===== config.mk =====
export PLATFORM = asap7
export DESIGN_NAME = program_loader
export DESIGN_NICKNAME = d
export VERILOG_FILES = /design/src/rtl/program_loader.sv
export SDC_FILE = /design/constraint.sdc
export NUM_CORES = 1
export LEC_CHECK = 0
export BUFFER_PORTS_ARGS = -buffer_cell BUFx3_ASAP7_75t_R
export CORE_MARGIN = 1
export CORE_UTILIZATION = 42
export CORNER = WC
export DETAILED_ROUTE_END_ITERATION = 6
export GPL_ROUTABILITY_DRIVEN = 0
export HOLD_SLACK_MARGIN = 12.0
export SYNTH_ARGS = -nofsm -noshare
export SYNTH_HDL_FRONTEND = slang
export SYNTH_SLANG_ARGS = --single-unit

===== constraint.sdc =====
# times in ps, capacitances in fF
create_clock -name clk -period 750 [get_ports clk]
set_clock_uncertainty 10 [all_clocks]
set_input_delay 112.5 -clock clk [delete_from_list [all_inputs] [get_ports clk]]
set_output_delay 112.5 -clock clk [all_outputs]
set_load 2 [all_outputs]

===== src/rtl/program_loader.sv =====
// program_loader: assembles a host byte stream into instruction words and writes them to memory while holding the CPU.
module program_loader #(
    parameter int width = 32,
    parameter int DEPTH = 64
) (
    input  logic             clk,
    input  logic             rst,
    input  logic             start,
    input  logic             byte_valid,
    input  logic [7:0]       byte_data,
    output logic             byte_ready,
    output logic             mem_rst,
    output logic             mem_write,
    output logic [width-1:0] mem_data,
    output logic [7:0]       words_loaded,
    output logic             cpu_hold,
    output logic             done,
    output logic             error
);
    localparam int BYTES = width / 8;
    localparam int IW = BYTES > 1 ? $clog2(BYTES) : 1;
    localparam logic [IW-1:0] LAST = IW'(BYTES - 1);

    typedef enum logic [2:0] {IDLE, CLEAR, COUNT, DATA, DONE, ERR} state_t;
    state_t state, nxt;

    logic             hs;
    logic [7:0]       n;
    logic [IW-1:0]    idx;
    logic [width-1:0] shreg, word;

    assign hs = byte_valid && byte_ready;

    always_ff @(posedge clk) begin
        if (!rst) state <= IDLE;
        else state <= nxt;
    end

    always_comb begin
        nxt = state;
        case (state)
            IDLE, DONE, ERR: nxt = start ? CLEAR : state;
            CLEAR:           nxt = COUNT;
            COUNT:           nxt = !hs ? COUNT : byte_data == 8'd0 ? DONE : 32'(byte_data) > DEPTH ? ERR : DATA;
            DATA:            nxt = (mem_write && words_loaded == n) ? DONE : DATA;
            default:         nxt = IDLE;
        endcase
    end

    always_comb begin
        byte_ready = state == COUNT || state == DATA;
        mem_rst    = state == CLEAR;
        done       = state == DONE;
        error      = state == ERR;
        cpu_hold   = state != DONE;
    end

    // word as it will look once the current byte lands at its lane
    always_comb begin
        word = shreg;
        word[idx*8 +: 8] = byte_data;
    end

    always_ff @(posedge clk) begin
        if (!rst) begin
            mem_write    <= 1'b0;
            mem_data     <= '0;
            words_loaded <= '0;
            n            <= '0;
            idx          <= '0;
            shreg        <= '0;
        end else begin
            mem_write <= hs && state == DATA && idx == LAST;
            if (state == CLEAR) begin
                words_loaded <= '0;
                idx          <= '0;
                shreg        <= '0;
            end
            if (hs && state == COUNT) n <= byte_data;
            if (hs && state == DATA) begin
                shreg <= word;
                idx   <= idx == LAST ? '0 : idx + IW'(1);
                if (idx == LAST) begin
                    mem_data     <= word;
                    words_loaded <= words_loaded + 8'd1;
                end
            end
        end
    end
endmodule


==> metrics.txt, run 1 <==
IO buf count 57; multi-input logic area 24.03 um2; final core utilization 46.33%; post-synthesis net count 448; Pint around 150 uW; Worst Setup Slack post-DPL 229.7 ps; outcome complete, no violations; drt wl/cell 1.805 um; first-pass GRT wire length 1.499 mm; Setup WS post-layout 223.8 ps; setup tns final 0 ps; total power between 150 and 200 uW; Max H-tree Level 3; hold_buf cts 0; TritonCTS clock tree done; Worst Tran Pin Value 253.0 ps; most common cell after layout, fill and taps aside DFFHQNx1; CTS Buf Count 9; Final Non-Filler Cells 523; vias in the first global route 3111; clock network latency to the later pin of the worst-skew pair between 90 and 100 ps; Initial Util 43.57%; crit path DAT 601 ps; I/O pin cnt 58; DRT antenna net count 0; switching share of total power 26.61%; Core Region 125.5 um2; Hold Path Class primary input to flop; root buffer cell BUFx4; RSZ-0062 raised after global routing false; YS warnings 1; Leak between 0.8 and 0.9 uW; kind of start point of the critical path flop; fin crit share 70.16%; via count 3427; Sink Count about 80; Die Width 13.41 um; worst-path fanout max 35; nets 450; register area 22.74 um2; Psw 53.21 uW; Max-cap violations 0; fill cell count 649; peak supply drop 0.001218 V; pwr dens between 3000 and 4000 nW/um2; post-detailed-route via-to-cell ratio 6.553; Yosys reg bits 78; Area contributors post-synth DFFHQNx1, OA211x2, BUFx2; clock power share 29.9%; # Post-CTS Setup Buffers 0; Seq/Total Area, Yosys 41.59%; Synth Cell Area 54.69 um2; Post-Route WL ~940 um; final setup fails 0; Die Ht 13.41 um; syn avg cell area 0.1254 um2; Post-Place Cells between 500 and 600; Layout Area Growth over Synthesis 6.344%; global-route usage over all layers 6.578%; ANT cells 0; clock buffer depth 2; Remaining DRCs 0; clk slew on worst S/H paths 34 ps; share of cells above drive strength 1 between 30% and 40%; Crit Path Class flop to flop; Row Count 41; most frequent cells in the layout DFFHQNx1, BUFx3, INVx1; DR pass1 iterations 3; critical path capture point type flop; DP HPWL 667.8 um; Mapped Cells between 400 and 500; Fin. Hold Viols 0; total gr overflow 0; Cell variety after synth 27; part of the power in registers 52.1%; Combinational Power Share 18.0%; final slew viol count 0; fmax 1900 MHz; largest net degree at the start of global routing between 50 and 60; worst rel slew slack between 20% and 30%; largest area contributor in the netlist DFFHQNx1; Yosys top cell area share 41.59%; CP required 825 ps; cts repair resizes 0; DRT iter0 DRCs 149; fin crit period 526.2 ps; Die ar. 179.9 um2
metrics by stage:
stage	cell area (um2)	hold slack [ps]
floorplan	54.69	65.61
global placement	56.57	68.87
CTS	58.16	62.47
finish	58.16	64.74
global route	58.16	60.70
detailed placement	56.57	69.10
power by group through the flow:
stage                     registers [uW]  clock network, uW  logic [uW]
final                                104               59.7        36.1
after global routing                 104               63.4        38.0
after CTS                            104               60.7        36.1
after detailed placement             108                  0        36.0
after global placement               108                  0        35.7
after floorplan                      108                  0        33.8
cells by family (layout without fill, tap and decap cells):
group | count (synthesis) | count (layout) | synth area share [%]
simple gates | 130 | 130 | 21.70
buf+inv | 119 | 124 | 14.48
compound gates | 101 | 101 | 19.89
flops | 78 | 78 | 41.59
xor+xnor | 8 | 8 | 2.346
area by class of cell:
cell class / instances / share of cell area [%]
Multi-Input combinational cell: 239 / 41.31
Sequential cell: 78 / 39.11
Timing Repair Buffer: 60 / 8.975
Tap cell: 82 / 4.111
Inverter: 50 / 3.760
Clock buffer: 14 / 2.733
metal layers:
| metal | vias up | wire length [um] | track usage, % |
|---|---|---|---|
| M1 | 1410 | - | - |
| M2 | 1807 | 401 | 15.60 |
| M3 | 167 | 434 | 12.03 |
| M4 | 43 | 75 | 2.140 |
| M5 | 0 | 33 | 2.655 |
| M6 | 0 | 0 | 0 |
| M7 | - | 0 | 0 |
Yosys cell counts:
library cell,count
DFFHQNx1,78
BUFx2,55
INVx1,50
OA211x2,38
AND3x1,30
NOR2x1,30
OA21x2,30
NAND2x1,29
AO21x1,17
OR2x2,13
AND2x2,8
OR4x1,8
XOR2x2,8
BUFx3,7
AOI21x1,6
BUFx6f,5
OAI21x1,5
OR3x1,5
AO32x1,4
AND4x1,2
AND5x1,2
AND5x2,1
AO221x1,1
BUFx12f,1
BUFx4f,1
NAND2x2,1
OR5x1,1
worst max-delay path, stage by stage, from the launching register on:
cell      delay, ps
DFFHQNx1        107
INVx1            63
AND5x2          150
NOR2x1           88
OR2x2            51
AO32x1           47
final timing paths:
check	endpoint	slack, ps	cells after the start	startpoint
min reg2reg	mem_data[21]$_SDFFE_PN0P_	68	1	mem_data[21]$_SDFFE_PN0P_
max reg2reg	words_loaded[1]$_SDFF_PN0_	224	5	state[1]$_SDFFE_PN0P_
min	state[2]$_SDFFE_PN0P_	65	4	start
max	words_loaded[1]$_SDFF_PN0_	224	5	state[1]$_SDFFE_PN0P_
state kept, by name, indices dropped and copies added (netlist names):
signal,flops
idx,2
mem_write,1
n,8
words_loaded,8
state,3
mem_data,32
shreg,24
No activity file was read; power rests on OpenSTA's default activity.
==> inputs of run 2 (changes only) <==
--- a/config.mk
+++ b/config.mk
@@ -5,6 +5,7 @@
 export SDC_FILE = /design/constraint.sdc
 export NUM_CORES = 1
 export LEC_CHECK = 0
+export ABC_AREA = 1
 export BUFFER_PORTS_ARGS = -buffer_cell BUFx3_ASAP7_75t_R
 export CORE_MARGIN = 1
 export CORE_UTILIZATION = 42
==> constraint.sdc (replaced) <==
# times in ps, capacitances in fF
create_clock -name clk -period 465 [get_ports clk]
set_clock_uncertainty 10 [all_clocks]
set_input_delay 69.75 -clock clk [delete_from_list [all_inputs] [get_ports clk]]
set_output_delay 69.75 -clock clk [all_outputs]
set_load 2 [all_outputs]
==> run 2 against run 1 <==
Against the previous run:
- worst setup slack got worse by 210 ps
- synthesized cell count rose by 12%
- register-to-register slack got worse by 190 ps
- routed wire length rose by 25%
- die area rose by 7.0%
- global-route usage rose by 1.2 points
- area after synthesis rose by 8.2%
- cell count rose by 23%
- critical path depth fell by 1
- critical path type is now flop to output pin
- largest cell class unchanged
- highest routed layer unchanged
==> metrics.txt, run 2 <==
outcome complete, no violations; Leak 1.010 uW; fin crit share 96.46%; CP required 385 ps; via count 4074; DRT iter0 DRCs 82; nets 563; worst-path fanout max 6; TritonCTS clock tree done; Die Width 13.87 um; clk slew on worst S/H paths 35 ps; final slew viol count 0; Yosys reg bits 78; Max-cap violations 0; YS warnings 1; most frequent cells in the layout INVx1, DFFHQNx1, OA21x2; largest area contributor in the netlist DFFHQNx1; Fin. Hold Viols 0; Reg2Reg Depth 7; most frequent cells after synthesis INVx1, DFFHQNx1, OA21x2; share of cells above drive strength 1 ~40%; Pint around 250 uW; switching share of total power 30.63%; drt wl/cell 1.841 um; DRT antenna net count 0; crit path launch state[0]$_SDFFE_PN0P_; post-synthesis net count between 500 and 600; Final Non-Filler Cells 642; worst rel slew slack 31.95%; pwr dens approximately 5300 nW/um2; total length of routed M4 wires 62 um; Mapped Cells 490; total gr overflow 0; Sink Count between 70 and 80; root buffer cell BUFx4; fmax 2229 MHz; Post-Place Cells 616; I/O pin cnt 58; part of the power in registers 48.8%; Reg with most FFs mem_data; Yosys top cell area share between 30% and 40%; DP HPWL 808.5 um; Synth Cell Area 59.18 um2; R2R Path Start state[2]$_SDFFE_PN0P_; Setup crit end mem_rst; Post-Route WL 1.182 mm; ANT cells 0; fin crit period 448.5 ps; IO buf count 57; critical path capture point type output pin; RSZ-0062 raised after global routing true; DR pass1 iterations 3; final setup fails 0; peak supply drop 0.002301 V; clock network latency to the later pin of the worst-skew pair ~92 ps; largest net degree at the start of global routing 56; Die Ht roughly 14 um; global-route usage over all layers 7.820%; Seq/Total Area, Yosys between 30% and 40%; final core utilization 49.13%; most common cell after layout, fill and taps aside INVx1; r2r setup slk 31 ps; ys async rst share 0%; clock power share about a quarter; Worst Tran Pin Value ~220 ps; Die ar. 192.4 um2; Row Count 43; Cell variety after synth 24; Crit Path Class flop to output pin; ys flop type DFFHQNx1; Area contributors post-synth DFFHQNx1, OA21x2, NOR2x1; Hold Path Class primary input to flop; syn avg cell area 0.1208 um2; max reg flops 32; Remaining DRCs 0; kind of start point of the critical path flop; Core Region 137.3 um2; Layout Area Growth over Synthesis 13.99%; Max H-tree Level 3; vias in the first global route 4065; CTS Buf Count 9; Initial Util 43.10%; clock buffer depth 2; crit path DAT 369 ps; post-detailed-route via-to-cell ratio 6.346; Combinational Power Share between 20% and 30%; end of the worst register-to-register path shreg[2]$_SDFFE_PN0P_; first-pass GRT wire length 1.926 mm; top flop regs mem_data (32), shreg (24); Psw 108.8 uW; WL M3 543 um; fill cell count 757; cell with the most instances after synthesis INVx1; Routed M2 length 530 um
==> run 2: changes by cell type in the layout (fill, tap and decap cells not counted), sizes merged, moves of 4 or more <==
cell    delta
AO32       -4
OR2       -12
NOR2      +26
OA21      +44
AO21      +29
OR4        -8
OA211     -38
AOI211    +10
BUF       +19
INV       +35
NAND2     -14
AOI21     +10
AND2      +25
==> run 2: kinds of logic (layout without fill, tap and decap cells) <==
logic type	count (synthesis)	count (layout)	synth area share [%]
AOI/OAI and AO/OA	150	150	26.46
and+or+nand+nor	142	142	22.59
buffers and inverters	112	178	10.35
DFF	78	78	38.43
xor gates and xnor gates	8	8	2.168
==> run 2: how the worst min path moves through the flow <==
stage,slack [ps],cells after the start,from,endpoint
5_1_grt,13,4,byte_valid,state[1]$_SDFFE_PN0P_
3_3_place_gp,75,1,mem_data[27]$_SDFFE_PN0P_,mem_data[27]$_SDFFE_PN0P_
3_5_place_dp,75,1,mem_data[24]$_SDFFE_PN0P_,mem_data[24]$_SDFFE_PN0P_
4_1_cts,15,4,byte_valid,state[1]$_SDFFE_PN0P_
2_1_floorplan,72,2,byte_data[0],mem_data[24]$_SDFFE_PN0P_
6_report,18,4,byte_valid,state[1]$_SDFFE_PN0P_
==> run 2: layout make-up <==
type                       instances  area, um2  area share (%)
multi-input combinational        300      30.37           45.02
sequential                        78      22.74           33.72
tap                               86      2.508           3.717
clock buffer                      16      1.560           2.313
timing repair buffer              77      6.517           9.661
inverter                          85      3.762           5.576
==> run 2: routing by layer <==
| metal | vias up | GRT usage (%) | share of wire, % |
|---|---|---|---|
| M1 | 1679 | - | - |
| M2 | 2191 | 18.42 | 45 |
| M3 | 158 | 14.98 | 46 |
| M4 | 46 | 1.949 | 5.2 |
| M5 | 0 | 2.997 | 3.9 |
| M6 | 0 | 0 | 0 |
| M7 | - | 0 | 0 |
==> run 2: power by group through the flow <==
stage / clock [uW] / sequential, uW / combinational, uW
2_1_floorplan: 0 / 179 / 70.5
3_3_place_gp: 0 / 180 / 84.8
3_5_place_dp: 0 / 180 / 84.9
4_1_cts: 95.4 / 173 / 86.0
5_1_grt: 100 / 174 / 93.8
6_report: 93.4 / 173 / 88.5
==> run 2: per-stage QoR <==
stage                     hold slack, ps  TNS, ps  power (uW)  area, um2  setup WS, ps
after floorplan                    71.99        0       249.5      59.18         76.36
after global placement             75.23        0       264.4      65.11         34.02
after detailed placement           74.77        0       264.7      65.11         26.33
after CTS                          14.78        0       354.8      67.26         17.72
after global routing               13.48   -3.342       367.9      67.46        -3.342
final                              17.58        0       355.3      67.46         16.46
==> run 2: repair_timing <==
action / in CTS / in global routing
hold endpoints to repair: 8 / 0
setup buffers: 0 / 2
hold buffers: 8 / 0
gates resized for setup: 0 / 1
setup endpoints to repair: 0 / 9
==> run 2: critical path, cell delays in order, from the launching register on <==
cell and delay (ps):
DFFHQNx1 102, INVx2 34, AND3x1 47, BUFx2 52, BUFx3 40
==> inputs of run 3 (changes only) <==
--- a/config.mk
+++ b/config.mk
@@ -8,11 +8,13 @@
 export ABC_AREA = 1
 export BUFFER_PORTS_ARGS = -buffer_cell BUFx3_ASAP7_75t_R
 export CORE_MARGIN = 1
-export CORE_UTILIZATION = 42
+export CORE_UTILIZATION = 53
 export CORNER = WC
 export DETAILED_ROUTE_END_ITERATION = 6
 export GPL_ROUTABILITY_DRIVEN = 0
 export HOLD_SLACK_MARGIN = 12.0
+export PLACE_DENSITY = 0.78
+export SKIP_LAST_GASP = 1
 export SYNTH_ARGS = -nofsm -noshare
 export SYNTH_HDL_FRONTEND = slang
 export SYNTH_SLANG_ARGS = --single-unit
==> run 3 against run 2 <==
Against the previous run:
- sequential power about the same
- non-clock buffer count grew 11
- core utilization is 14 points higher
- via count up 0.17%
- first-iteration DRC count fell by 4.9%
- critical endpoint is now shreg[5]$_SDFFE_PN0P_
- largest power group unchanged
==> metrics.txt, run 3 (synthesis gave the netlist of run 2 again) <==
outcome complete, no violations; total gr overflow 0; DRT iter0 DRCs 78; DR pass1 iterations 2; switching share of total power a little under a third; CP required 554 ps; I/O pin cnt 58; Worst Tran Pin Value 154.4 ps; r2r setup slk a little over 20 ps; GR peak layer M2; Combinational Power Share approximately a quarter; Remaining DRCs 0; crit path DAT approximately 530 ps; M4 usage 2.885%; DP HPWL 774.8 um; largest net degree at the start of global routing 32; end of the worst register-to-register path shreg[5]$_SDFFE_PN0P_; pwr dens between 5000 and 6000 nW/um2; final slew viol count 0; TritonCTS clock tree done; IO buf count 57; vias in the first global route 3808; part of the power in registers 47.8%; nets about 570; fin crit period 444.3 ps; root buffer cell BUFx2; global-route usage over all layers 8.719%; hold path cells 3; Die Width 12.57 um; placed inst area approximately 65 um2; hold path start rst; Sink Count 78; final core utilization 63.12%; worst-path fanout max 28; first-pass GRT wire length between 1.5 and 2 mm; Final Cell Area 68.19 um2; Worst Setup Slack post-DPL 33.22 ps; Initial Util 54.78%; Pint approximately 250 uW; critical path capture point type flop; Row Count 38; clk slew on worst S/H paths 57 ps; Max-cap violations 0; fmax 2250 MHz; final setup fails 0; kind of start point of the critical path flop; ANT cells 0; CP Cell Sequence INVx2 -> NOR2x2 -> AND3x1 -> BUFx3 -> NOR2x1 -> AO21x1 -> AND2x2; fin crit share 95.56%; slowest CP cell DFFHQNx1; Max H-tree Level 3; Post-Place Cells 607; Psw 109.4 uW; Leak 1.029 uW; top flop regs mem_data (32), shreg (24); CTS Buf Count 9; most common cell after layout, fill and taps aside INVx1; via count 4081; total power 362.0 uW; Hold Path Class primary input to flop; drt wl/cell between 1.5 and 2 um; Reg2Reg Depth 7; Die Ht 12.57 um; Layout Area Growth over Synthesis 15.23%; post-detailed-route via-to-cell ratio 6.347; R2R Path Start state[2]$_SDFFE_PN0P_; Die ar. 157.9 um2; clock power share 27.3%; worst rel slew slack 51.76%; Core Region 108.0 um2; Reg with most FFs mem_data; Setup WS post-layout between 20 and 25 ps; GR Layer Usage M2 20.15%; Final Non-Filler Cells 643; Fin. Hold Viols 0; share of cells above drive strength 1 40.92%; DRT antenna net count 0; max reg flops 32; most frequent cells in the layout INVx1, DFFHQNx1, OA21x2; clock network latency to the later pin of the worst-skew pair 100 ps; Hold EP words_loaded[6]$_SDFF_PN0_; grt M3 use approximately 16%; Crit path largest cell delay 120 ps; peak supply drop 0.003220 V; Post-Route WL around 1.1 mm; clock buffer depth 2; Crit Path Class flop to flop
-- run 3: layer usage --
| layer | wire length (um) | share of wire (%) | vias to the layer above |
|---|---|---|---|
| M7 | 0 | 0 | - |
| M6 | 0 | 0 | 0 |
| M5 | 41 | 3.7 | 0 |
| M4 | 93 | 8.5 | 54 |
| M3 | 507 | 46 | 207 |
| M2 | 454 | 41 | 2119 |
| M1 | - | - | 1701 |
-- run 3: worst max path at each step --
| stage | cells after the start | slack, ps | end | start |
|---|---|---|---|---|
| floorplan | 7 | 76 | shreg[15]$_SDFFE_PN0P_ | idx[0]$_SDFFE_PN0P_ |
| global placement | 7 | 41 | shreg[6]$_SDFFE_PN0P_ | state[2]$_SDFFE_PN0P_ |
| detailed placement | 7 | 33 | shreg[6]$_SDFFE_PN0P_ | state[2]$_SDFFE_PN0P_ |
| CTS | 4 | 4 | mem_rst | state[0]$_SDFFE_PN0P_ |
| global route | 7 | -0.8 | shreg[2]$_SDFFE_PN0P_ | state[2]$_SDFFE_PN0P_ |
| finish | 7 | 21 | shreg[5]$_SDFFE_PN0P_ | state[2]$_SDFFE_PN0P_ |
-- run 3: layout make-up --
class / instances / area (um2)
Sequential cell: 78 / 22.74
Timing Repair Buffer: 88 / 7.465
Clock buffer: 15 / 1.618
Inverter: 85 / 3.762
Tap cell: 76 / 2.216
Clock inverter: 1 / 0.07290
Multi-Input combinational cell: 300 / 30.31
Fill cell: 587 / 39.85
-- run 3: power by group through the flow --
stage	Combinational [uW]	Clock (uW)	Sequential [uW]
after global placement	83.6	0	180
final	90.3	98.7	173
after detailed placement	84.3	0	180
after global routing	94.9	105	174
after CTS	86.1	99.8	173
after floorplan	70.5	0	179
-- run 3: critical path, delay by kind of cell, from the launching register on --
| kind | cells | cell delay [ps] |
|---|---|---|
| flip-flops | 1 | 120 |
| AO/OA/AOI/OAI | 1 | 45 |
| buffers and inverters | 2 | 101 |
| AND/OR/NAND/NOR | 4 | 166 |
-- run 3: what timing repair did --
action	4_1_cts	5_1_grt
hold buffers	16	2
setup endpoints to repair	0	1
resized for setup	0	1
hold endpoints to repair	13	2
setup buffers	0	2
-- run 3: metrics by stage --
step / TNS (ps) / hold slack, ps
global route: -1.598 / 17.32
CTS: 0 / 12.29
detailed placement: 0 / 74.94
global placement: 0 / 75.26
finish: 0 / 23.11
floorplan: 0 / 71.99
